$ cat src/rtl/mem_arbiter_pkg.sv
// mem_arbiter_pkg
//   Shared definitions for the unified instruction/data RAM arbiter.
//   - arb_state_t : 2-bit FSM encoding (IDLE, ISSUE, WAIT, RESP)
//   - req_id_t    : requester id (INSTR = 0, DATA = 1)
//   - lat_load()  : value loaded into the read-latency counter on issue
package mem_arbiter_pkg;

    typedef enum logic [1:0] {
        MEM_ARB_IDLE  = 2'd0,
        MEM_ARB_ISSUE = 2'd1,
        MEM_ARB_WAIT  = 2'd2,
        MEM_ARB_RESP  = 2'd3
    } arb_state_t;

    typedef enum logic {
        MEM_ARB_ID_INSTR = 1'b0,
        MEM_ARB_ID_DATA  = 1'b1
    } req_id_t;

    // Largest supported RAM read latency; sizes the latency counter.
    localparam int MEM_LAT_MAX = 3;
    localparam int LAT_CNT_W   = 2;

    // The counter counts down to zero, and the zero cycle is the capture
    // cycle, so MEM_LAT cycles of waiting need a start value of MEM_LAT-1.
    function automatic logic [LAT_CNT_W-1:0] lat_load(input int mem_lat);
        return LAT_CNT_W'(mem_lat - 1);
    endfunction

endpackage

$ cat src/rtl/mem_arbiter.sv
// mem_arbiter
//   Shares one single-port synchronous RAM between the instruction-fetch
//   requester and the data load/store requester. Exactly one transaction
//   is in flight: IDLE (arbitrate) -> ISSUE (RAM strobe, gnt pulse) ->
//   WAIT (RAM read latency) -> RESP (rvalid pulse) -> IDLE. Writes go from
//   ISSUE straight back to IDLE.
//
//   Handshake: a requester raises req, with its address/data stable, and
//   holds it until its gnt pulse. req is sampled only in IDLE. A write is
//   complete at gnt. A read returns rvalid (one cycle) MEM_LAT+1 cycles
//   after gnt, with rdata holding the word until the next response to the
//   same requester.
//
//   Parameters: ADDR_W  RAM word-address width (2**ADDR_W words of 32 bits)
//               MEM_LAT RAM read latency, 1..3 cycles
//
//   Ports:
//     clk, rst_n                         clock, synchronous active-low reset
//     i_req, i_addr                      instruction read request
//     i_gnt, i_rvalid, i_rdata           instruction grant / response
//     d_req, d_we, d_addr, d_wdata, d_wstrb   data request
//     d_gnt, d_rvalid, d_rdata           data grant / response
//     mem_en, mem_we, mem_wstrb, mem_addr, mem_wdata, mem_rdata   RAM side
//     busy                               high whenever the FSM is not in IDLE
//
//   Build option: MEM_ARB_RR_EN
//     defined   - round-robin on a conflict (the requester not granted last
//                 wins; last_grant resets to DATA so INSTR wins first)
//     undefined - fixed priority, data wins every conflict
module mem_arbiter
    import mem_arbiter_pkg::*;
#(
    parameter int ADDR_W  = 12,
    parameter int MEM_LAT = 1
) (
    input  logic              clk,
    input  logic              rst_n,

    input  logic              i_req,
    input  logic [31:0]       i_addr,
    output logic              i_gnt,
    output logic              i_rvalid,
    output logic [31:0]       i_rdata,

    input  logic              d_req,
    input  logic              d_we,
    input  logic [31:0]       d_addr,
    input  logic [31:0]       d_wdata,
    input  logic [3:0]        d_wstrb,
    output logic              d_gnt,
    output logic              d_rvalid,
    output logic [31:0]       d_rdata,

    output logic              mem_en,
    output logic              mem_we,
    output logic [3:0]        mem_wstrb,
    output logic [ADDR_W-1:0] mem_addr,
    output logic [31:0]       mem_wdata,
    input  logic [31:0]       mem_rdata,

    output logic              busy
);

    localparam logic [LAT_CNT_W-1:0] LAT_START = lat_load(MEM_LAT);

    arb_state_t           state;
    req_id_t              lat_id;   // requester owning the transaction in flight
    logic                 lat_we;   // transaction in flight is a write
    logic [LAT_CNT_W-1:0] lat_cnt;
    logic                 d_wins;

`ifdef MEM_ARB_RR_EN
    req_id_t              last_grant;
`endif

    // Byte-offset bits and bits above the RAM size are ignored by design:
    // addresses are word-aligned and wrap modulo the RAM size.
    logic unused_addr_bits;
    assign unused_addr_bits = ^{i_addr[31:ADDR_W+2], i_addr[1:0],
                                d_addr[31:ADDR_W+2], d_addr[1:0]};

    // Winner select for the IDLE sampling cycle.
    always_comb begin
        d_wins = d_req;
`ifdef MEM_ARB_RR_EN
        if (i_req && d_req) begin
            d_wins = (last_grant == MEM_ARB_ID_INSTR);
        end
`endif
    end

    // All outputs are registered: the RAM strobe and gnt for the ISSUE
    // cycle are loaded on the IDLE->ISSUE edge from the winner's inputs,
    // which doubles as the request latch.
    always_ff @(posedge clk) begin
        if (!rst_n) begin
            state     <= MEM_ARB_IDLE;
            lat_id    <= MEM_ARB_ID_INSTR;
            lat_we    <= 1'b0;
            lat_cnt   <= '0;
            i_gnt     <= 1'b0;
            i_rvalid  <= 1'b0;
            i_rdata   <= '0;
            d_gnt     <= 1'b0;
            d_rvalid  <= 1'b0;
            d_rdata   <= '0;
            mem_en    <= 1'b0;
            mem_we    <= 1'b0;
            mem_wstrb <= '0;
            mem_addr  <= '0;
            mem_wdata <= '0;
            busy      <= 1'b0;
`ifdef MEM_ARB_RR_EN
            last_grant <= MEM_ARB_ID_DATA;
`endif
        end else begin
            // Pulses and RAM strobes default low; only ISSUE/RESP raise them.
            i_gnt     <= 1'b0;
            d_gnt     <= 1'b0;
            i_rvalid  <= 1'b0;
            d_rvalid  <= 1'b0;
            mem_en    <= 1'b0;
            mem_we    <= 1'b0;
            mem_wstrb <= '0;
            mem_addr  <= '0;
            mem_wdata <= '0;

            case (state)
                MEM_ARB_IDLE: begin
                    if (i_req || d_req) begin
                        state  <= MEM_ARB_ISSUE;
                        busy   <= 1'b1;
                        mem_en <= 1'b1;
                        if (d_wins) begin
                            lat_id    <= MEM_ARB_ID_DATA;
                            lat_we    <= d_we;
                            d_gnt     <= 1'b1;
                            mem_we    <= d_we;
                            mem_wstrb <= d_we ? d_wstrb : 4'b0000;
                            mem_addr  <= d_addr[ADDR_W+1:2];
                            mem_wdata <= d_wdata;
                        end else begin
                            lat_id    <= MEM_ARB_ID_INSTR;
                            lat_we    <= 1'b0;
                            i_gnt     <= 1'b1;
                            mem_addr  <= i_addr[ADDR_W+1:2];
                        end
`ifdef MEM_ARB_RR_EN
                        last_grant <= d_wins ? MEM_ARB_ID_DATA : MEM_ARB_ID_INSTR;
`endif
                    end
                end

                MEM_ARB_ISSUE: begin
                    if (lat_we) begin
                        state <= MEM_ARB_IDLE;
                        busy  <= 1'b0;
                    end else begin
                        state   <= MEM_ARB_WAIT;
                        lat_cnt <= LAT_START;
                    end
                end

                MEM_ARB_WAIT: begin
                    // mem_rdata is valid in the cycle the counter reaches zero.
                    if (lat_cnt == '0) begin
                        state <= MEM_ARB_RESP;
                        if (lat_id == MEM_ARB_ID_DATA) begin
                            d_rdata  <= mem_rdata;
                            d_rvalid <= 1'b1;
                        end else begin
                            i_rdata  <= mem_rdata;
                            i_rvalid <= 1'b1;
                        end
                    end else begin
                        lat_cnt <= lat_cnt - 1'b1;
                    end
                end

                MEM_ARB_RESP: begin
                    state <= MEM_ARB_IDLE;
                    busy  <= 1'b0;
                end

                default: begin
                    state <= MEM_ARB_IDLE;
                    busy  <= 1'b0;
                end
            endcase
        end
    end

endmodule

$ cat config.mk
export PLATFORM = ihp-sg13g2
export DESIGN_NAME = mem_arbiter
export DESIGN_NICKNAME = d
export VERILOG_FILES = /design/src/rtl/mem_arbiter_pkg.sv /design/src/rtl/mem_arbiter.sv
export SDC_FILE = /design/constraint.sdc
export NUM_CORES = 1
export LEC_CHECK = 0
export BUFFER_PORTS_ARGS = -buffer_cell sg13g2_buf_2
export CAP_MARGIN = 10
export CELL_PAD_IN_SITES_DETAIL_PLACEMENT = 0
export CELL_PAD_IN_SITES_GLOBAL_PLACEMENT = 1
export CORE_MARGIN = 20
export CORE_UTILIZATION = 34
export DETAILED_ROUTE_END_ITERATION = 6
export PLACE_DENSITY_LB_ADDON = 0.1
export SETUP_SLACK_MARGIN = 0.3
export SYNTH_ARGS = -nofsm -noshare
export SYNTH_HDL_FRONTEND = slang
export SYNTH_SLANG_ARGS = --single-unit
$ cat constraint.sdc
create_clock -name clk -period 1.1 [get_ports clk]
set_input_delay 0.055 -clock clk [delete_from_list [all_inputs] [get_ports clk]]
set_output_delay 0.055 -clock clk [all_outputs]
set_load 0.1 [all_outputs]
$ cat ihp-sg13g2_excerpts/config.mk
# Some lines of ihp-sg13g2/config.mk
# A value set with ?= is a default, which the design's own settings replace.
export DONT_USE_CELLS += \
sg13g2_lgcp_1 \
sg13g2_sighold \
sg13g2_slgcp_1 \
sg13g2_dfrbp_2
export CORE_MARGIN ?= 17.5
export PLACE_DENSITY ?= 0.65
export MIN_ROUTING_LAYER    ?= Metal2
export MAX_ROUTING_LAYER    ?= Metal5
$ cat ihp-sg13g2_excerpts/tech.lef
# Some lines of ihp-sg13g2/lef/sg13g2_tech.lef
LAYER Metal2
  TYPE ROUTING ;
  DIRECTION VERTICAL ;
  PITCH 0.48 ;
  WIDTH 0.20 ;
END Metal2
LAYER Metal3
  TYPE ROUTING ;
  DIRECTION HORIZONTAL ;
  PITCH 0.42 ;
  WIDTH 0.20 ;
END Metal3
LAYER Metal4
  TYPE ROUTING ;
  DIRECTION VERTICAL ;
  PITCH 0.48 ;
  WIDTH 0.20 ;
END Metal4
LAYER Metal5
  TYPE ROUTING ;
  DIRECTION HORIZONTAL ;
  PITCH 0.42 ;
  WIDTH 0.20 ;
END Metal5
# Some lines of ihp-sg13g2/lef/sg13g2_stdcell.lef
SITE CoreSite
  CLASS CORE ;
  SIZE 0.48 BY 3.78 ;
END CoreSite
$ cat ihp-sg13g2_excerpts/setRC.tcl
# Some lines of ihp-sg13g2/setRC.tcl
# Resistance in kohm and capacitance in pF, per um of wire. Final timing uses extracted values instead.
set_layer_rc -layer Metal2 -resistance 2.53519E-03 -capacitance 1.69121E-04
set_layer_rc -layer Metal3 -resistance 1.54329E-03 -capacitance 1.82832E-04
set_layer_rc -layer Metal4 -resistance 6.31424E-04 -capacitance 1.66454E-04
set_layer_rc -layer Metal5 -resistance 6.84051E-04 -capacitance 8.57431E-05
set_wire_rc -signal -resistance 2.07259E-03 -capacitance 1.73072E-04
set_wire_rc -clock -resistance 2.48603E-03 -capacitance 1.44812E-04
$ cat ihp-sg13g2_excerpts/cells.lib
/* An excerpt, not the whole library; the values are those that the flow read. It holds, for a
   selection of cell families, the type with the most instances after synthesis of the first run.
   Some cells of the worst setup path after layout of the first run are included. Delay tables are
   given for some arcs of that path, cut to the rows and columns near its slews and loads. Of an
   arc's conditions, only those that set its delay on the path are kept. Further tables are
   examples, with their first few index points only. Other cells, attributes and tables are omitted.
   */
/* ihp-sg13g2/lib/sg13g2_stdcell_typ_1p20V_25C.lib */
library (sg13g2_stdcell_typ_1p20V_25C) {
  delay_model : table_lookup;
  capacitive_load_unit (1,pf);
  leakage_power_unit : "1pW";
  time_unit : "1ns";
  voltage_unit : "1V";
  nom_temperature : 25;
  nom_voltage : 1.2;
  operating_conditions (sg13g2_stdcell_typ_1p20V_25C) {
    process : 1;
    temperature : 25;
    voltage : 1.2;
  }
  power_lut_template (POWER_7x7ds1) {
    variable_1 : input_transition_time;
    variable_2 : total_output_net_capacitance;
  }
  lu_table_template (TIMING_DELAY_7x7ds1) {
    variable_1 : input_net_transition;
    variable_2 : total_output_net_capacitance;
  }
  power_lut_template (passive_POWER_7x1ds1) {
    variable_1 : input_transition_time;
  }
  cell (sg13g2_and2_1) {
    area : 9.072;
    cell_leakage_power : 137.61;
    pin (X) {
      direction : "output";
      function : "(A*B)";
      internal_power () {
        related_pin : "B";
        rise_power (POWER_7x7ds1) {
          index_1 ("0.0186, 0.0966, 0.174");
          index_2 ("0.001, 0.0234, 0.039");
          values ( \
            "0.00794628, 0.00835555, 0.00835794", \
            "0.00769558, 0.00806195, 0.00815991", \
            "0.00764991, 0.00795531, 0.00799066" \
          );
        }
      }
    }
    pin (A) {
      direction : "input";
      capacitance : 0.00254256;
    }
    pin (B) {
      direction : "input";
      capacitance : 0.00253612;
    }
  }
  cell (sg13g2_buf_1) {
    area : 7.2576;
    cell_leakage_power : 110.317;
    pin (X) {
      direction : "output";
      function : "A";
    }
    pin (A) {
      direction : "input";
      capacitance : 0.00226339;
    }
  }
  cell (sg13g2_buf_16) {
    area : 45.36;
    pin (X) {
      direction : "output";
      function : "A";
      timing () {
        related_pin : "A";
        timing_sense : positive_unate;
        timing_type : combinational;
        cell_fall (TIMING_DELAY_7x7ds1) {
          index_1 ("0.0186, 0.0966");
          index_2 ("0.001, 0.3744, 0.624");
          values ( \
            "0.0631229, 0.12956, 0.165312", \
            "0.100157, 0.167888, 0.203552" \
          );
        }
      }
    }
    pin (A) {
      direction : "input";
      capacitance : 0.0170499;
    }
  }
  cell (sg13g2_buf_2) {
    area : 9.072;
    pin (X) {
      direction : "output";
      function : "A";
      timing () {
        related_pin : "A";
        timing_sense : positive_unate;
        timing_type : combinational;
        cell_fall (TIMING_DELAY_7x7ds1) {
          index_1 ("0.0186, 0.0966, 0.174");
          index_2 ("0.001, 0.0468, 0.078");
          values ( \
            "0.0610477, 0.122568, 0.157706", \
            "0.0973287, 0.160149, 0.195372", \
            "0.121182, 0.185907, 0.221283" \
          );
        }
      }
    }
    pin (A) {
      direction : "input";
      capacitance : 0.00261926;
    }
  }
  cell (sg13g2_dfrbpq_1) {
    area : 48.9888;
    cell_leakage_power : 510.516;
    pin (Q) {
      direction : "output";
      function : "IQ";
    }
    pin (CLK) {
      direction : "input";
      capacitance : 0.00276968;
      internal_power () {
        rise_power (passive_POWER_7x1ds1) {
          index_1 ("0.0186, 0.0966, 0.174");
          values ( \
            "0.0110468, 0.0106605, 0.0106869" \
          );
        }
      }
    }
    pin (D) {
      direction : "input";
      capacitance : 0.00141962;
    }
    pin (RESET_B) {
      direction : "input";
      capacitance : 0.00508666;
    }
    ff (IQ,IQN) {
      clear : "RESET_B'";
      clocked_on : "CLK";
      next_state : "D";
    }
  }
  cell (sg13g2_dfrbpq_2) {
    area : 50.8032;
    pin (Q) {
      direction : "output";
      function : "IQ";
      timing () {
        related_pin : "CLK";
        timing_sense : non_unate;
        timing_type : rising_edge;
        cell_fall (TIMING_DELAY_7x7ds1) {
          index_1 ("0.0186, 0.0966");
          index_2 ("0.001, 0.0468");
          values ( \
            "0.166796, 0.229169", \
            "0.204373, 0.266674" \
          );
        }
      }
    }
    pin (CLK) {
      direction : "input";
      capacitance : 0.00277906;
    }
    pin (D) {
      direction : "input";
      capacitance : 0.00142328;
    }
    pin (RESET_B) {
      direction : "input";
      capacitance : 0.00513072;
    }
    ff (IQ,IQN) {
      clear : "RESET_B'";
      clocked_on : "CLK";
      next_state : "D";
    }
  }
  cell (sg13g2_inv_1) {
    area : 5.4432;
    cell_leakage_power : 63.0032;
    pin (Y) {
      direction : "output";
      function : "!(A)";
    }
    pin (A) {
      direction : "input";
      capacitance : 0.00286745;
    }
  }
  cell (sg13g2_mux2_1) {
    area : 18.144;
    cell_leakage_power : 246.339;
    pin (X) {
      direction : "output";
      function : "(!S*A0)+(S*A1)";
      timing () {
        related_pin : "S";
        timing_sense : negative_unate;
        timing_type : combinational;
        when : "(A0 * !A1)";
        cell_rise (TIMING_DELAY_7x7ds1) {
          index_1 ("0.0186, 0.0966");
          index_2 ("0.001, 0.0234, 0.039");
          values ( \
            "0.115562, 0.184804, 0.228487", \
            "0.148863, 0.218209, 0.261906" \
          );
        }
      }
    }
    pin (A0) {
      direction : "input";
      capacitance : 0.00278055;
    }
    pin (A1) {
      direction : "input";
      capacitance : 0.00288461;
    }
    pin (S) {
      direction : "input";
      capacitance : 0.00505031;
    }
  }
  cell (sg13g2_nand2b_2) {
    area : 14.5152;
    pin (Y) {
      direction : "output";
      function : "!(!A_N*B)";
      timing () {
        related_pin : "A_N";
        timing_sense : positive_unate;
        timing_type : combinational;
        cell_fall (TIMING_DELAY_7x7ds1) {
          index_1 ("0.0186, 0.0966");
          index_2 ("0.001, 0.0468");
          values ( \
            "0.0842136, 0.188233", \
            "0.122387, 0.226631" \
          );
        }
      }
    }
    pin (A_N) {
      direction : "input";
      capacitance : 0.00219968;
    }
    pin (B) {
      direction : "input";
      capacitance : 0.00561566;
    }
  }
  cell (sg13g2_or4_1) {
    area : 14.5152;
    pin (X) {
      direction : "output";
      function : "(A+B+C+D)";
      timing () {
        related_pin : "D";
        timing_sense : positive_unate;
        timing_type : combinational;
        cell_fall (TIMING_DELAY_7x7ds1) {
          index_1 ("0.0186, 0.0966, 0.174");
          index_2 ("0.001, 0.0234");
          values ( \
            "0.140717, 0.227439", \
            "0.166576, 0.253652", \
            "0.190548, 0.278023" \
          );
        }
      }
    }
    pin (A) {
      direction : "input";
      capacitance : 0.00258785;
    }
    pin (B) {
      direction : "input";
      capacitance : 0.00249715;
    }
    pin (C) {
      direction : "input";
      capacitance : 0.00246439;
    }
    pin (D) {
      direction : "input";
      capacitance : 0.00238229;
    }
  }
}
## After elaboration in Yosys (flattened, before gate mapping)

Index checks and enable logic that the tools add are counted.

| operators by class | value |
|---|---|
| add/subtract/negate cells | 1 |
| divide/modulo/power cells | 0 |
| equal/unequal tests | 8 |
| muxes and demuxes | 17 |
| order comparisons | 0 |
| bitwise logic cells | 1 |
| reduce and logical (&&, ||, !) cells | 16 |
| shifts and indexed selects | 0 |
| multiply operators | 0 |

Operators with widths:

| cell | number |
|---|---|
| AND reduction 3 bit | 6 |
| two-way mux 12 bit | 1 |
| two-way mux 2 bit | 5 |
| inequality test 2 bit (second input constant) | 5 |
| two-way mux 1 bit | 8 |
| one-hot mux 2 bit (4 select lines) | 1 |
| AND reduction 2 bit | 3 |
| AND reduction 5 bit | 1 |
| == test 2 bit (second input constant) | 2 |
| zero test 2 bit | 2 |
| one-hot mux 2 bit (2 select lines) | 1 |
| AND reduction 4 bit | 1 |
| one-hot mux 1 bit (3 select lines) | 1 |
| nonzero test 3 bit | 1 |
| == test 2 x 1 -> 1 bit (second input constant) | 1 |
| nonzero test 2 bit | 1 |
| subtractor 2 x 1 -> 2 bit (second input constant) | 1 |
| logical OR 1 bit | 1 |
| inverter 1 bit | 1 |

| storage, ports and cells | value |
|---|---|
| bits in writable memories | 0 |
| ROM bits | 0 |
| register bits | 125 |
| bits in latches | 0 |
| memories kept | 0 |
| word-level logic and storage cells | 59 |

## Logic depth before layout (Yosys ltp)

Gate-level depths: netlist of the first run.

| logic depth | value |
|---|---|
| depth in word-level cells | 3 |
| depth in mapped cells | 5 |
| depth with buffers taken out | 4 |

## Worst setup path before layout of the first run

OpenSTA, ideal clock, no wires.

| path | value |
|---|---|
| kind | flip-flop to flip-flop |
| start point | register state[0] |
| end point | register i_rdata[3] |
| path buffers | 1 |
| setup time | 0.122 ns |
| data arrival time | 0.990 ns |
| clock period less this slack | 1.112 ns |
| setup slack | -0.012 ns |
| cell stages (with the launch flop) | 5 |
| cells stage by stage | dfrbpq_1 nand2b_2 nor4_2 buf_8 mux2_1 |

| between the ends | value |
|---|---|
| word-level cells in the longest chain between the ends | 2 |

Ends and longest elaborated chain:

| what | line | RTL |
|---|---|---|
| start, declared | mem_arbiter.sv:66 | `arb_state_t state;` |
| start signal, assigned | mem_arbiter.sv:97 | `state <= MEM_ARB_IDLE;` |
| start signal, assigned | mem_arbiter.sv:131 | `state <= MEM_ARB_ISSUE;` |
| start signal, assigned | mem_arbiter.sv:156 | `state <= MEM_ARB_IDLE;` |
| == test 2 bit | mem_arbiter.sv:128 | `case (state)` |
| AND reduction 3 bit (no source line) | -- |  |
| end signal, assigned | mem_arbiter.sv:172 | `i_rdata <= mem_rdata;` |
| end, declared | mem_arbiter.sv:43 | `output logic [31:0] i_rdata,` |

Every way passes these cells.
A chain may end at the register's enable or synchronous reset.

## Worst setup path after layout of the first run

| path | value |
|---|---|
| start point | register state[0] |
| end point | register d_rdata[16] |

| between the ends | value |
|---|---|
| word-level cells in the longest chain between the ends | 2 |

Ends and longest elaborated chain:

| what | line | RTL |
|---|---|---|
| == test 2 bit | mem_arbiter.sv:128 |  |
| AND reduction 3 bit (no source line) | -- |  |
| end signal, assigned | mem_arbiter.sv:169 | `d_rdata <= mem_rdata;` |
| end, declared | mem_arbiter.sv:52 | `output logic [31:0] d_rdata,` |

Every way passes these cells.

## Use of the excerpt's cells after synthesis of the first run

Cells by type:

| library cell | number | total area (µm²) |
|---|---|---|
| and2_1 | 129 | 1170.3 |
| dfrbpq_1 | 125 | 6123.6 |
| mux2_1 | 64 | 1161.2 |
| inv_1 | 26 | 141.5 |
| buf_1 | 18 | 130.6 |
| buf_2 | 3 | 27.2 |
| nand2b_2 | 1 | 14.5 |
| or4_1 | 1 | 14.5 |
| types not in the excerpt (16) | 60 | 607.8 |
| all cells | 427 | 9391.3 |

## Worst setup path after layout of the first run, arc by arc

With extracted wires. A load is pins plus wire; the timer also models wire resistance, so a delay can differ from the table's value at that load.

| start of the path | value |
|---|---|
| kind | flip-flop to flip-flop |
| clock arrival at the launching flip-flop | 0.3625 ns |

Arcs:

| library cell | timing arc | transitions | input wire delay (ns) | input slew (ns) | load (pF) | arc delay (ns) |
|---|---|---|---|---|---|---|
| dfrbpq_2 | CLK to Q | rise to fall | 0.0000 | 0.0232 | 0.0108 | 0.1823 |
| nand2b_2 | A_N to Y | fall to fall | 0.0001 | 0.0301 | 0.0150 | 0.1216 |
| or4_1 | D to X | fall to fall | 0.0002 | 0.0608 | 0.0082 | 0.1825 |
| buf_2 | A to X | fall to fall | 0.0001 | 0.0566 | 0.0095 | 0.0903 |
| buf_8 | A to X | fall to fall | 0.0001 | 0.0284 | 0.0593 | 0.0874 |
| buf_16 | A to X | fall to fall | 0.0018 | 0.0369 | 0.0657 | 0.0830 |
| mux2_1 | S to X | fall to rise | 0.0016 | 0.0280 | 0.0043 | 0.1298 |

| end of the path | value |
|---|---|
| data arrival time | 1.2432 ns |
| data required time | 1.3468 ns |
| setup slack | 0.1036 ns |

==> results of run 1 <==
cell usage after synthesis, types with 2 or more instances:
cell and number:
buf_8 3, mux2_1 64, nand3_1 15, dfrbpq_1 125, buf_1 18, a221oi_1 2, inv_1 26, buf_2 3
or2_1 2, nor2b_1 3, nand2_1 3, nor2_1 6, o21ai_1 17, and2_1 129, a21oi_1 2
final cells by class:
class                   instances  area share [%]
multi-input cells             251            16.3
clock buffers                  50            8.49
repair buffers                383            34.5
inverters                      26           0.826
tie cells                     125            5.10
clock inverters                 3          0.0917
flip-flops and latches        125            34.7
cell usage in the layout, fill, tap and decap left out, drive strengths merged:
cell and count:
nand3b 1, a21oi 2, mux2 64, nand2b 1
o21ai 17, inv 29, a221oi 2, or2 2
tiehi 125, dlygate4sd3 95, buf 338, nor4 1
a21o 1, and2 129, nand4 1, dfrbpq 125
and4 1, nand3 15, or4 1, nor2 6
nor3 1, nand2 3, nor2b 3
power breakdown:
part	total (uW)	internal [uW]	switching [uW]
logic	1830	858	967
clock network	6020	4320	1700
registers	6490	6420	76.7
total	14300	11600	2740
worst paths after layout:
path / startpoint / end / slack [ns] / cells past startpoint
worst max register to register: state[0]$_SDFFE_PN0P_ / d_rdata[16]$_SDFFE_PN0P_ / 0.10 / 6
worst min-delay path: rst_n / state[1]$_SDFFE_PN0P_ / 0.01 / 4
worst min register to register: lat_id$_SDFFE_PN0P_ / d_rvalid$_SDFF_PN0_ / 0.31 / 2
worst max-delay path: state[0]$_SDFFE_PN0P_ / d_rdata[16]$_SDFFE_PN0P_ / 0.10 / 6
per-layer routing:
metal | vias to the layer above | part of all wire (%) | global-route usage (%)
Metal5 | - | 0 | 0
Metal4 | 0 | 1.2 | 0.148
Metal3 | 51 | 40 | 11.6
Metal2 | 1901 | 59 | 20.4
Metal1 | 2436 | - | -
cells by family after synthesis:
kind of cell           after synthesis
buffers and inverters               50
other                                1
multiplexers                        64
AND/OR/NAND/NOR                    165
AO/OA/AOI/OAI                       22
flip-flops                         125
sequential cells by signal, summed over array words and instances (netlist names):
signal,cells
i_rdata,32
busy,1
lat_we,1
i_rvalid,1
mem_wdata,32
mem_addr,12
state,2
mem_we,1
i_gnt,1
mem_wstrb,4
mem_en,1
lat_id,1
lat_cnt,2
d_rdata,32
d_gnt,1
d_rvalid,1
worst reg2reg max path: stages, from the launching register on:
cell,delay (ns)
dfrbpq_2,0.18
nand2b_2,0.12
or4_1,0.18
buf_2,0.09
buf_8,0.09
buf_16,0.08
mux2_1,0.13
what timing repair did:
action,in CTS,in global routing
setup buffers,17,8
gates resized for setup,215,81
setup endpoints to repair,237,178
endpoints found under the hold margin,115,0
pin swaps,1,20
hold buffers,95,0
cloned,0,0
metrics by stage:
stage | power [uW] | setup slack, ns | setup TNS (ns) | std cells | utilization, %
6_report | 14300 | 0.104 | 0 | 963 | 66.1
5_1_grt | 14800 | 0.0434 | 0 | 963 | 66.1
4_1_cts | 14300 | 0.0719 | 0 | 955 | 63.8
3_5_place_dp | 7780 | -0.00137 | -0.00137 | 790 | 46.4
3_3_place_gp | 7770 | 0.0481 | 0 | 789 | 46.4
2_1_floorplan | 7420 | 0.00712 | 0 | 551 | -
==> metrics.txt, run 1 <==
RSZ-0062 raised after global routing=yes; Area contributors post-synth=dfrbpq_1, and2_1, mux2_1, o21ai_1, inv_1; PwrDens=806 nW/um2; max_slew headroom=93.0%; Max Freq=1000 MHz; cts bufs inserted=49; type of destination of the critical path=flip-flop; Die Width=206 um; Final min period=0.996 ns; Worst Setup Path Type=flip-flop to flip-flop; YS warnings=1; Port Buf Inserts=215; All-Layer GR Usage=7.79%; full die area=42500 um2; mux share of post-synthesis cell area=12.4%; total count of hold-check failures in the final report=0; largest area contributor in the netlist=dfrbpq_1; status=finished, violations left; post-DP HPWL=17100 um; Clock Latency Late Sink=0.37 ns; wl on Metal2=14400 um; starting DRC count in detailed routing=162; Worst-path clk slew=0.02 ns; share of layout cells above drive strength 1=35.1%; sequential share of the synthesized area=65.2%; clk_skew=0.00459 ns; largest family of logic cells by synthesized area=simple AND/OR/NAND/NOR gates; hold_ws=0.0141 ns; Slew @ Worst Pin=0.175 ns; Area after DPL=12500 um2; Synth Instances=427; largest net degree at the start of global routing=17; Simple-Gate Fraction of Synth Area=16.1%; wire per inst=25.6 um; WP data arrival=1.24 ns; xor and xnor area share after synthesis=0%; ys flop type=dfrbpq_1; Well-Tap Cells=0; maximum VDD drop=13.8 mV; # IOs=256; final instance area=17800 um2; H-Tree Depth=5; slowest CP cell=dfrbpq_2; Via Count=4388; FF+latch area=6170 um2; critical-path cell list=nand2b_2, or4_1, buf_2, buf_8, buf_16, mux2_1; Metal3 Routed Length=9930 um; Area Overhead vs Synth=89.6%; Clock Tree Buf Depth=3; Initial Utilization=34.9%; post-synthesis compound-gate area fraction=2.28%; Vias/cell=4.56; Max Slew Vio Count=0; # diodes=0; Final Cycle Share=90.6%; Critical Path RT=1.35 ns; filler instances=1206; 1st-pass router iterations=4; max-fanout violation count=1; Yosys reg bits=125; Nets=1098; Clock Sinks=125; post-synthesis cell area=9390 um2; antenna viol nets, final=0; GR Overflow Total=0; CP delay by family, top=simple AND/OR/NAND/NOR gates; Buf/Inv on CP=3; gpl congestion=0.586; Max-Cap Viols=0; syn avg cell area=22.0 um2; HP Class=input pin to flip-flop; DRT Wirelength=24700 um; CP Launch Type=flip-flop; Metal4 wire len=296 um; root buf cell=buf_8; first-pass GRT wire length=36400 um; Netlist cell types=24; FP Rows=43; Die Y=206 um; CTS tree=done; Leak=0.792 uW; core area=26900 um2; drt drc=0; area of the multi-input gates=2900 um2; setup-violating endpoint count in the final report=0; area share of the largest cell type after synthesis=65.2%; vias in the first global route=4921; initial antenna violation count=0; violated checks=max-fanout violations; CP peak stage delay=0.18 ns; Worst Path Max Fanout=8
No activity file was read; power rests on OpenSTA's default activity.
==> run 2: changes to the inputs <==
--- a/config.mk
+++ b/config.mk
@@ -10,7 +10,7 @@
 export CELL_PAD_IN_SITES_DETAIL_PLACEMENT = 0
 export CELL_PAD_IN_SITES_GLOBAL_PLACEMENT = 1
 export CORE_MARGIN = 20
-export CORE_UTILIZATION = 34
+export CORE_UTILIZATION = 38
 export DETAILED_ROUTE_END_ITERATION = 6
 export PLACE_DENSITY_LB_ADDON = 0.1
 export SETUP_SLACK_MARGIN = 0.3
==> constraint.sdc (replaced) <==
create_clock -name clk -period 1 [get_ports clk]
set_input_delay 0.05 -clock clk [delete_from_list [all_inputs] [get_ports clk]]
set_output_delay 0.05 -clock clk [all_outputs]
set_load 0.1 [all_outputs]
==> run 2 against run 1 <==
Against the previous run:
- the flow finishes with violations (max-fanout violations, negative setup slack)
- clock skew increased by 0.0025 ns
- combinational power rose by 35%
- flip-flop and latch count unchanged
- clock power is 11% higher
- final cell count is 5.0% higher
- critical path depth is 1 lower
- sequential share of layout area down 4.1 points
- power is 15% higher
- via count rose by 14%
- wire length increased by 25%
- highest routed layer is now Metal5
- first-iteration DRC count increased by 69%
- design area rose by 16%
- critical path type unchanged
==> metrics.txt, run 2 (synthesized netlist as in run 1, its figures left out) <==
RSZ-0062 raised after global routing=yes; HP Class=input pin to flip-flop; wl on Metal2=18500 um (+28%); most common cell after layout, fill and taps aside=and2_1; Metal4 wire len=664 um (+120%); final worst slack=-0.0136 ns (-0.117 ns); Metal3 Routed Length=11600 um (+17%); critical-path cell list=nand2b_2, nor4_2, buf_4, buf_8, mux2_1; filler instances=584 (-52%); # diodes=0 (unchanged); Critical Path RT=1.24 ns (-0.11 ns); initial antenna violation count=0 (unchanged); vias in the first global route=5075 (+3.1%); Die Y=197 um (-4.4%); full die area=38900 um2 (-8.5%); setup-violating endpoint count in the final report=11 (+11); largest net degree at the start of global routing=17 (unchanged); Port Buf Inserts=215 (unchanged); post-DP HPWL=16800 um (-1.9%); GR Overflow Total=0 (unchanged); Well-Tap Cells=0 (unchanged); status=finished, violations left; type of destination of the critical path=flip-flop; Largest regs=d_rdata: 32 flops, i_rdata: 32 flops, mem_wdata: 32 flops; Slew @ Worst Pin=0.197 ns (+0.0224 ns); # IOs=256 (unchanged); DRT Wirelength=30800 um (+25%); gpl congestion=0.599 (+2.1%); clock power share=40.8% (-1.2 points); Clock Sinks=125 (unchanged); first-pass GRT wire length=38600 um (+6.0%); clk_skew=0.00713 ns (+0.00254 ns); Switch Pwr=3240 uW (+18%); Leak=0.543 uW (-31%); Max Freq=987 MHz (-1.7%); final design utilization=87.1% (+21 points); violated checks=max-fanout violations, negative setup slack; All-Layer GR Usage=8.99% (+1.2 points); slowest CP cell=dfrbpq_2; Sequential Power Share=44.1% (-1.2 points); cts bufs inserted=49 (unchanged); Vias/cell=4.96 (+8.8%); FP Rows=40 (-7.0%); Via Count=5010 (+14%); Clock Latency Late Sink=0.37 ns (about the same); 1st-pass router iterations=4 (unchanged); wire per inst=30.5 um (+19%); share of layout cells above drive strength 1=43.0% (+7.9 points); CP Launch Type=flip-flop; Logic pwr share=15.1% (+2.4 points); max-fanout violation count=1 (unchanged); Area Overhead vs Synth=120%; maximum VDD drop=14.6 mV (+5.4%); Sw Share=19.7% (+0.61 points); Max Slew Vio Count=0 (unchanged); P_int=13200 uW (+14%); Worst Setup Path Type=flip-flop to flip-flop; Final min period=1.01 ns (+0.0172 ns); starting DRC count in detailed routing=274 (+69%); Nets=1145 (+4.3%); antenna viol nets, final=0 (unchanged); WP data arrival=1.26 ns (+0.02 ns); core area=23700 um2 (-12%); Worst-path clk slew=0.03 ns (about the same); Final Cycle Share=101% (+11 points); Worst Path Max Fanout=8 (unchanged); Initial Utilization=39.6% (+4.7 points); CTS tree=done; drt drc=0 (unchanged); H-Tree Depth=5 (unchanged); Clock Tree Buf Depth=3 (unchanged); total count of hold-check failures in the final report=0 (unchanged); most frequent cells in the layout=and2_1, tiehi, buf_16, buf_2, dfrbpq_2; Max-Cap Viols=0 (unchanged); CP peak stage delay=0.18 ns (about the same); root buf cell=buf_8; max_slew headroom=92.1% (-0.89 points); hold_ws=0.0512 ns (+0.0371 ns); Die Width=197 um (-4.4%); PwrDens=795 nW/um2 (-1.3%)
## run 2: cell types whose count changed in the layout (fill, tap and decap cells not counted), moves of 2 or more
cell | before | now
buf_1 | 33 | 74
nor2_1 | 5 | 1
buf_4 | 27 | 9
nor2_2 | 1 | 5
dlygate4sd3_1 | 95 | 93
buf_8 | 146 | 78
buf_16 | 23 | 117
dfrbpq_2 | 27 | 104
inv_2 | 0 | 2
dfrbpq_1 | 98 | 21
inv_1 | 28 | 24
## run 2: final timing paths
kind / cells after the start / slack (ns) / startpoint / to
max reg2reg: 5 / -0.01 / state[0]$_SDFFE_PN0P_ / i_rdata[22]$_SDFFE_PN0P_
max: 5 / -0.01 / state[0]$_SDFFE_PN0P_ / i_rdata[22]$_SDFFE_PN0P_
min: 5 / 0.05 / i_req / i_gnt$_SDFF_PN0_
min reg2reg: 2 / 0.33 / lat_id$_SDFFE_PN0P_ / d_rvalid$_SDFF_PN0_
## run 2: routing by layer
| layer | GRT usage (%) | share of wire, % |
|---|---|---|
| Metal2 | 24.7 | 60 |
| Metal3 | 12.6 | 38 |
| Metal4 | 0.114 | 2.2 |
| Metal5 | 0 | 0.0032 |
## run 2: power by group through the flow
stage	Sequential, uW	Combinational [uW]	Clock, uW
finish	7250	2470	6700
global route	7260	2560	7020
CTS	7200	2200	6710
detailed placement	7150	1430	0
global placement	7150	1420	0
floorplan	7780	385	0
## run 2: timing repair
item,4_1_cts,5_1_grt
hold buffers,93,0
pin swaps,11,10
endpoints found under the setup margin,244,244
setup buffers,37,28
gates resized for setup,414,95
hold endpoints to repair,115,0
cloned,0,0
## run 2: area by class of cell
cell class                      count  area (um2)  area share [%]
Clock buffer                       51        1520            7.35
Clock inverter                      3        16.3          0.0790
Inverter                           26         169           0.817
Multi-Input combinational cell    251        2930            14.2
Sequential cell                   125        6310            30.5
Tie cell                          125         907            4.39
Timing Repair Buffer              430        8810            42.6
## run 2: through the flow
| stage | setup TNS, ns | cell area, um2 | total power [uW] | instances | worst slack [ns] |
|---|---|---|---|---|---|
| 2_1_floorplan | -2.70 | 10400 | 8170 | 551 | -0.0929 |
| 6_report | -0.0590 | 20700 | 16400 | 1011 | -0.0136 |
| 5_1_grt | -2.62 | 20700 | 16800 | 1011 | -0.0817 |
| 3_5_place_dp | -0.746 | 12600 | 8580 | 799 | -0.0334 |
| 3_3_place_gp | -0.0960 | 12600 | 8560 | 799 | -0.0104 |
| 4_1_cts | -0.492 | 19100 | 16100 | 983 | -0.0265 |
## run 2: worst max-delay path, delay by kind of cell (launching register included)
family | cells | cell delay (ns)
and+or+nand+nor | 2 | 0.29
buffers and inverters | 2 | 0.26
DFF | 1 | 0.18
muxes | 1 | 0.16
==> run 3: changes to the inputs <==
--- a/config.mk
+++ b/config.mk
@@ -5,6 +5,8 @@
 export SDC_FILE = /design/constraint.sdc
 export NUM_CORES = 1
 export LEC_CHECK = 0
+export ABC_AREA = 1
+export ABC_CLOCK_PERIOD_IN_PS = 1000
 export BUFFER_PORTS_ARGS = -buffer_cell sg13g2_buf_2
 export CAP_MARGIN = 10
 export CELL_PAD_IN_SITES_DETAIL_PLACEMENT = 0
==> run 3 against run 2 <==
Against the previous run:
- the run still ends with max-fanout violations, negative setup slack unresolved
- power rose by 3.3%
- final cell count rose by 14%
- global-route usage rose by 0.20 points
- sequential share of layout area fell by 0.27 points
- maximum frequency rose by 0.49%
- die area rose by 7.7%
- critical path type unchanged
==> metrics.txt, run 3 <==
status=finished, violations left; violated checks=max-fanout violations, negative setup slack; All-Layer GR Usage=9.19% (+0.20 points); 1st-pass router iterations=4 (unchanged); core area=26100 um2 (+9.8%); final worst slack=-0.00861 ns (+0.00496 ns); Synth Instances=574 (+34%); Setup WS pre-CTS=0.0177 ns (+0.0511 ns); Nets=1289 (+13%); Initial Utilization=39.5% (-0.063 points); WP data arrival=1.25 ns (about the same); Max-Cap Viols=0 (unchanged); sequential share of the synthesized area=59.5% (-5.7 points); Vias/cell=4.90 (-1.2%); Metal4 wire len=755 um (+14%); Largest regs=d_rdata: 32 flops, i_rdata: 32 flops, mem_wdata: 32 flops; Area contributors post-synth=dfrbpq_1, nand4_1, nand2_1, nor2b_1, nand2b_1; DRT Wirelength=31000 um (+0.54%); PwrDens=813 nW/um2 (+2.3%); CTS tree=done; Netlist cell types=21 (-13%); maximum VDD drop=15.7 mV (+7.5%); Worst-path clk slew=0.03 ns (about the same); starting DRC count in detailed routing=283 (+3.3%); Worst Setup Path Type=flip-flop to flip-flop; Clock Latency Late Sink=0.36 ns (about the same); wire per inst=26.8 um (-12%); Clock Sinks=125 (unchanged); Area after DPL=13500 um2 (+6.7%); slowest CP cell=dfrbpq_2; first-pass GRT wire length=43300 um (+12%); Metal3 Routed Length=12300 um (+6.0%); vias in the first global route=5989 (+18%); critical-path cell list=buf_2, nor2_2, o21ai_1, nor2_2, nand2_2, buf_8, buf_1, buf_8, nor2b_2; Clock Tree Buf Depth=3 (unchanged); CP peak stage delay=0.18 ns (about the same); post-DP HPWL=19700 um (+18%); Final min period=1.01 ns (-0.00496 ns); Slew @ Worst Pin=0.172 ns (-0.0250 ns); clk_skew=0.00437 ns (-0.00276 ns); most common library cells after synthesis=dfrbpq_1, nand2_1, nor2b_1, nand4_1, nand2b_1; hold_ws=0.0316 ns (-0.0196 ns); Die Y=205 um (+3.8%); CP Launch Type=flip-flop; drt drc=0 (unchanged); r2r endpoint=mem_wdata[11]$_SDFF_PN0_; worst r2r path cells=9 (+4); RSZ-0062 raised after global routing=yes; syn avg cell area=17.9 um2 (-18%); # diodes=0 (unchanged); Port Buf Inserts=215 (unchanged); H-Tree Depth=5 (unchanged); full die area=41900 um2 (+7.7%); CP Launch Point=state[1]$_SDFFE_PN0P_; antenna viol nets, final=0 (unchanged); total count of hold-check failures in the final report=0 (unchanged); wl on Metal2=17900 um (-3.3%); Leak=0.638 uW (+18%); most frequent cells in the layout=tiehi, buf_8, buf_2, dfrbpq_2, dlygate4sd3_1; CP endpoint=mem_wdata[11]$_SDFF_PN0_; cts bufs inserted=49 (unchanged); YS warnings=1 (unchanged); FP Rows=42 (+5.0%); # IOs=256 (unchanged); type of destination of the critical path=flip-flop; Yosys reg bits=125 (unchanged); share of layout cells above drive strength 1=45.7% (+2.6 points); Max Slew Vio Count=0 (unchanged); initial antenna violation count=0 (unchanged); Via Count=5661 (+13%); setup-violating endpoint count in the final report=3 (-8); area of the multi-input gates=3530 um2 (+20%); max_slew headroom=93.1% (+1.0 points); count leader, synth=dfrbpq_1; max-fanout violation count=1 (unchanged); gpl congestion=0.595 (-0.67%); final instance area=20900 um2 (+1.1%); Worst Path Max Fanout=8 (unchanged); Well-Tap Cells=0 (unchanged); Max Freq=991 MHz (+0.49%); Area Overhead vs Synth=103%; r2r setup slk=-0.009 ns (about the same); HP Class=input pin to flip-flop; post-synthesis cell area=10300 um2 (+9.6%); root buf cell=buf_8; Final Cycle Share=101% (-0.50 points); Die Width=205 um (+3.8%); filler instances=884 (+51%); worst r2r src=state[1]$_SDFFE_PN0P_; GR Overflow Total=0 (unchanged); area share of the largest cell type after synthesis=59.5% (-5.7 points); FF+latch area=6320 um2 (+0.17%); largest area contributor in the netlist=dfrbpq_1; ys flop type=dfrbpq_1; Critical Path RT=1.25 ns (about the same); final design utilization=80.1% (-6.9 points); largest net degree at the start of global routing=17 (unchanged)
run 3: worst min path at each step:
stage / start / to / cells after the start
floorplan: d_wdata[0] / mem_wdata[0]$_SDFF_PN0_ / 1
global placement: d_wstrb[3] / mem_wstrb[3]$_SDFF_PN0_ / 2
detailed placement: d_wdata[31] / mem_wdata[31]$_SDFF_PN0_ / 2
CTS: rst_n / mem_en$_SDFF_PN0_ / 4
global route: d_req / i_gnt$_SDFF_PN0_ / 3
finish: rst_n / lat_cnt[1]$_SDFFE_PN0P_ / 4
run 3: power by group:
part	switching (uW)	total [uW]	internal, uW
Clock	1970	6740	4780
Combinational	1430	2930	1490
Sequential	147	7310	7160
run 3: area by class of cell:
class                   count  share of cell area [%]
clock buffers              52                    7.31
clock inverters             3                  0.0782
inverters                  41                    1.12
multi-input cells         361                    16.9
flip-flops and latches    125                    30.3
tie cells                 125                    4.34
repair buffers            449                    40.0
run 3: cell families (layout without fill, tap and decap cells):
logic type	count (synthesis)	after routing	synth area share [%]
DFF	125	125	59.5
AOI/OAI and AO/OA	17	17	1.50
buffers and inverters	87	545	8.18
and+or+nand+nor	344	344	30.8
other	1	125	0.0705
run 3: timing repair:
item                                   CTS  global route
hold buffers                            96             1
endpoints found under the hold margin  111             1
setup buffers                           37            24
setup endpoints to repair              240           244
resized for setup                      391           105
pin swaps                               10            14
run 3: metrics by stage:
step                      setup TNS, ns  total power (uW)  instances
after detailed placement              0              9070        943
after floorplan                       0              8630        698
after global placement                0              9060        943
final                           -0.0168             17000       1156
after CTS                             0             16700       1131
after global routing              -1.70             17500       1156
run 3: worst max-delay path, delay by kind of cell, from the launching register on:
| kind | cells | cell delay (ns) |
|---|---|---|
| AO/OA/AOI/OAI | 1 | 0.09 |
| buffers and inverters | 4 | 0.35 |
| flip-flops | 1 | 0.18 |
| AND/OR/NAND/NOR | 4 | 0.29 |
run 3: per-layer routing:
layer | GRT usage [%] | part of all wire, %
Metal5 | 0 | 0.0097
Metal4 | 0.242 | 2.4
Metal3 | 13.5 | 40
Metal2 | 24.2 | 58
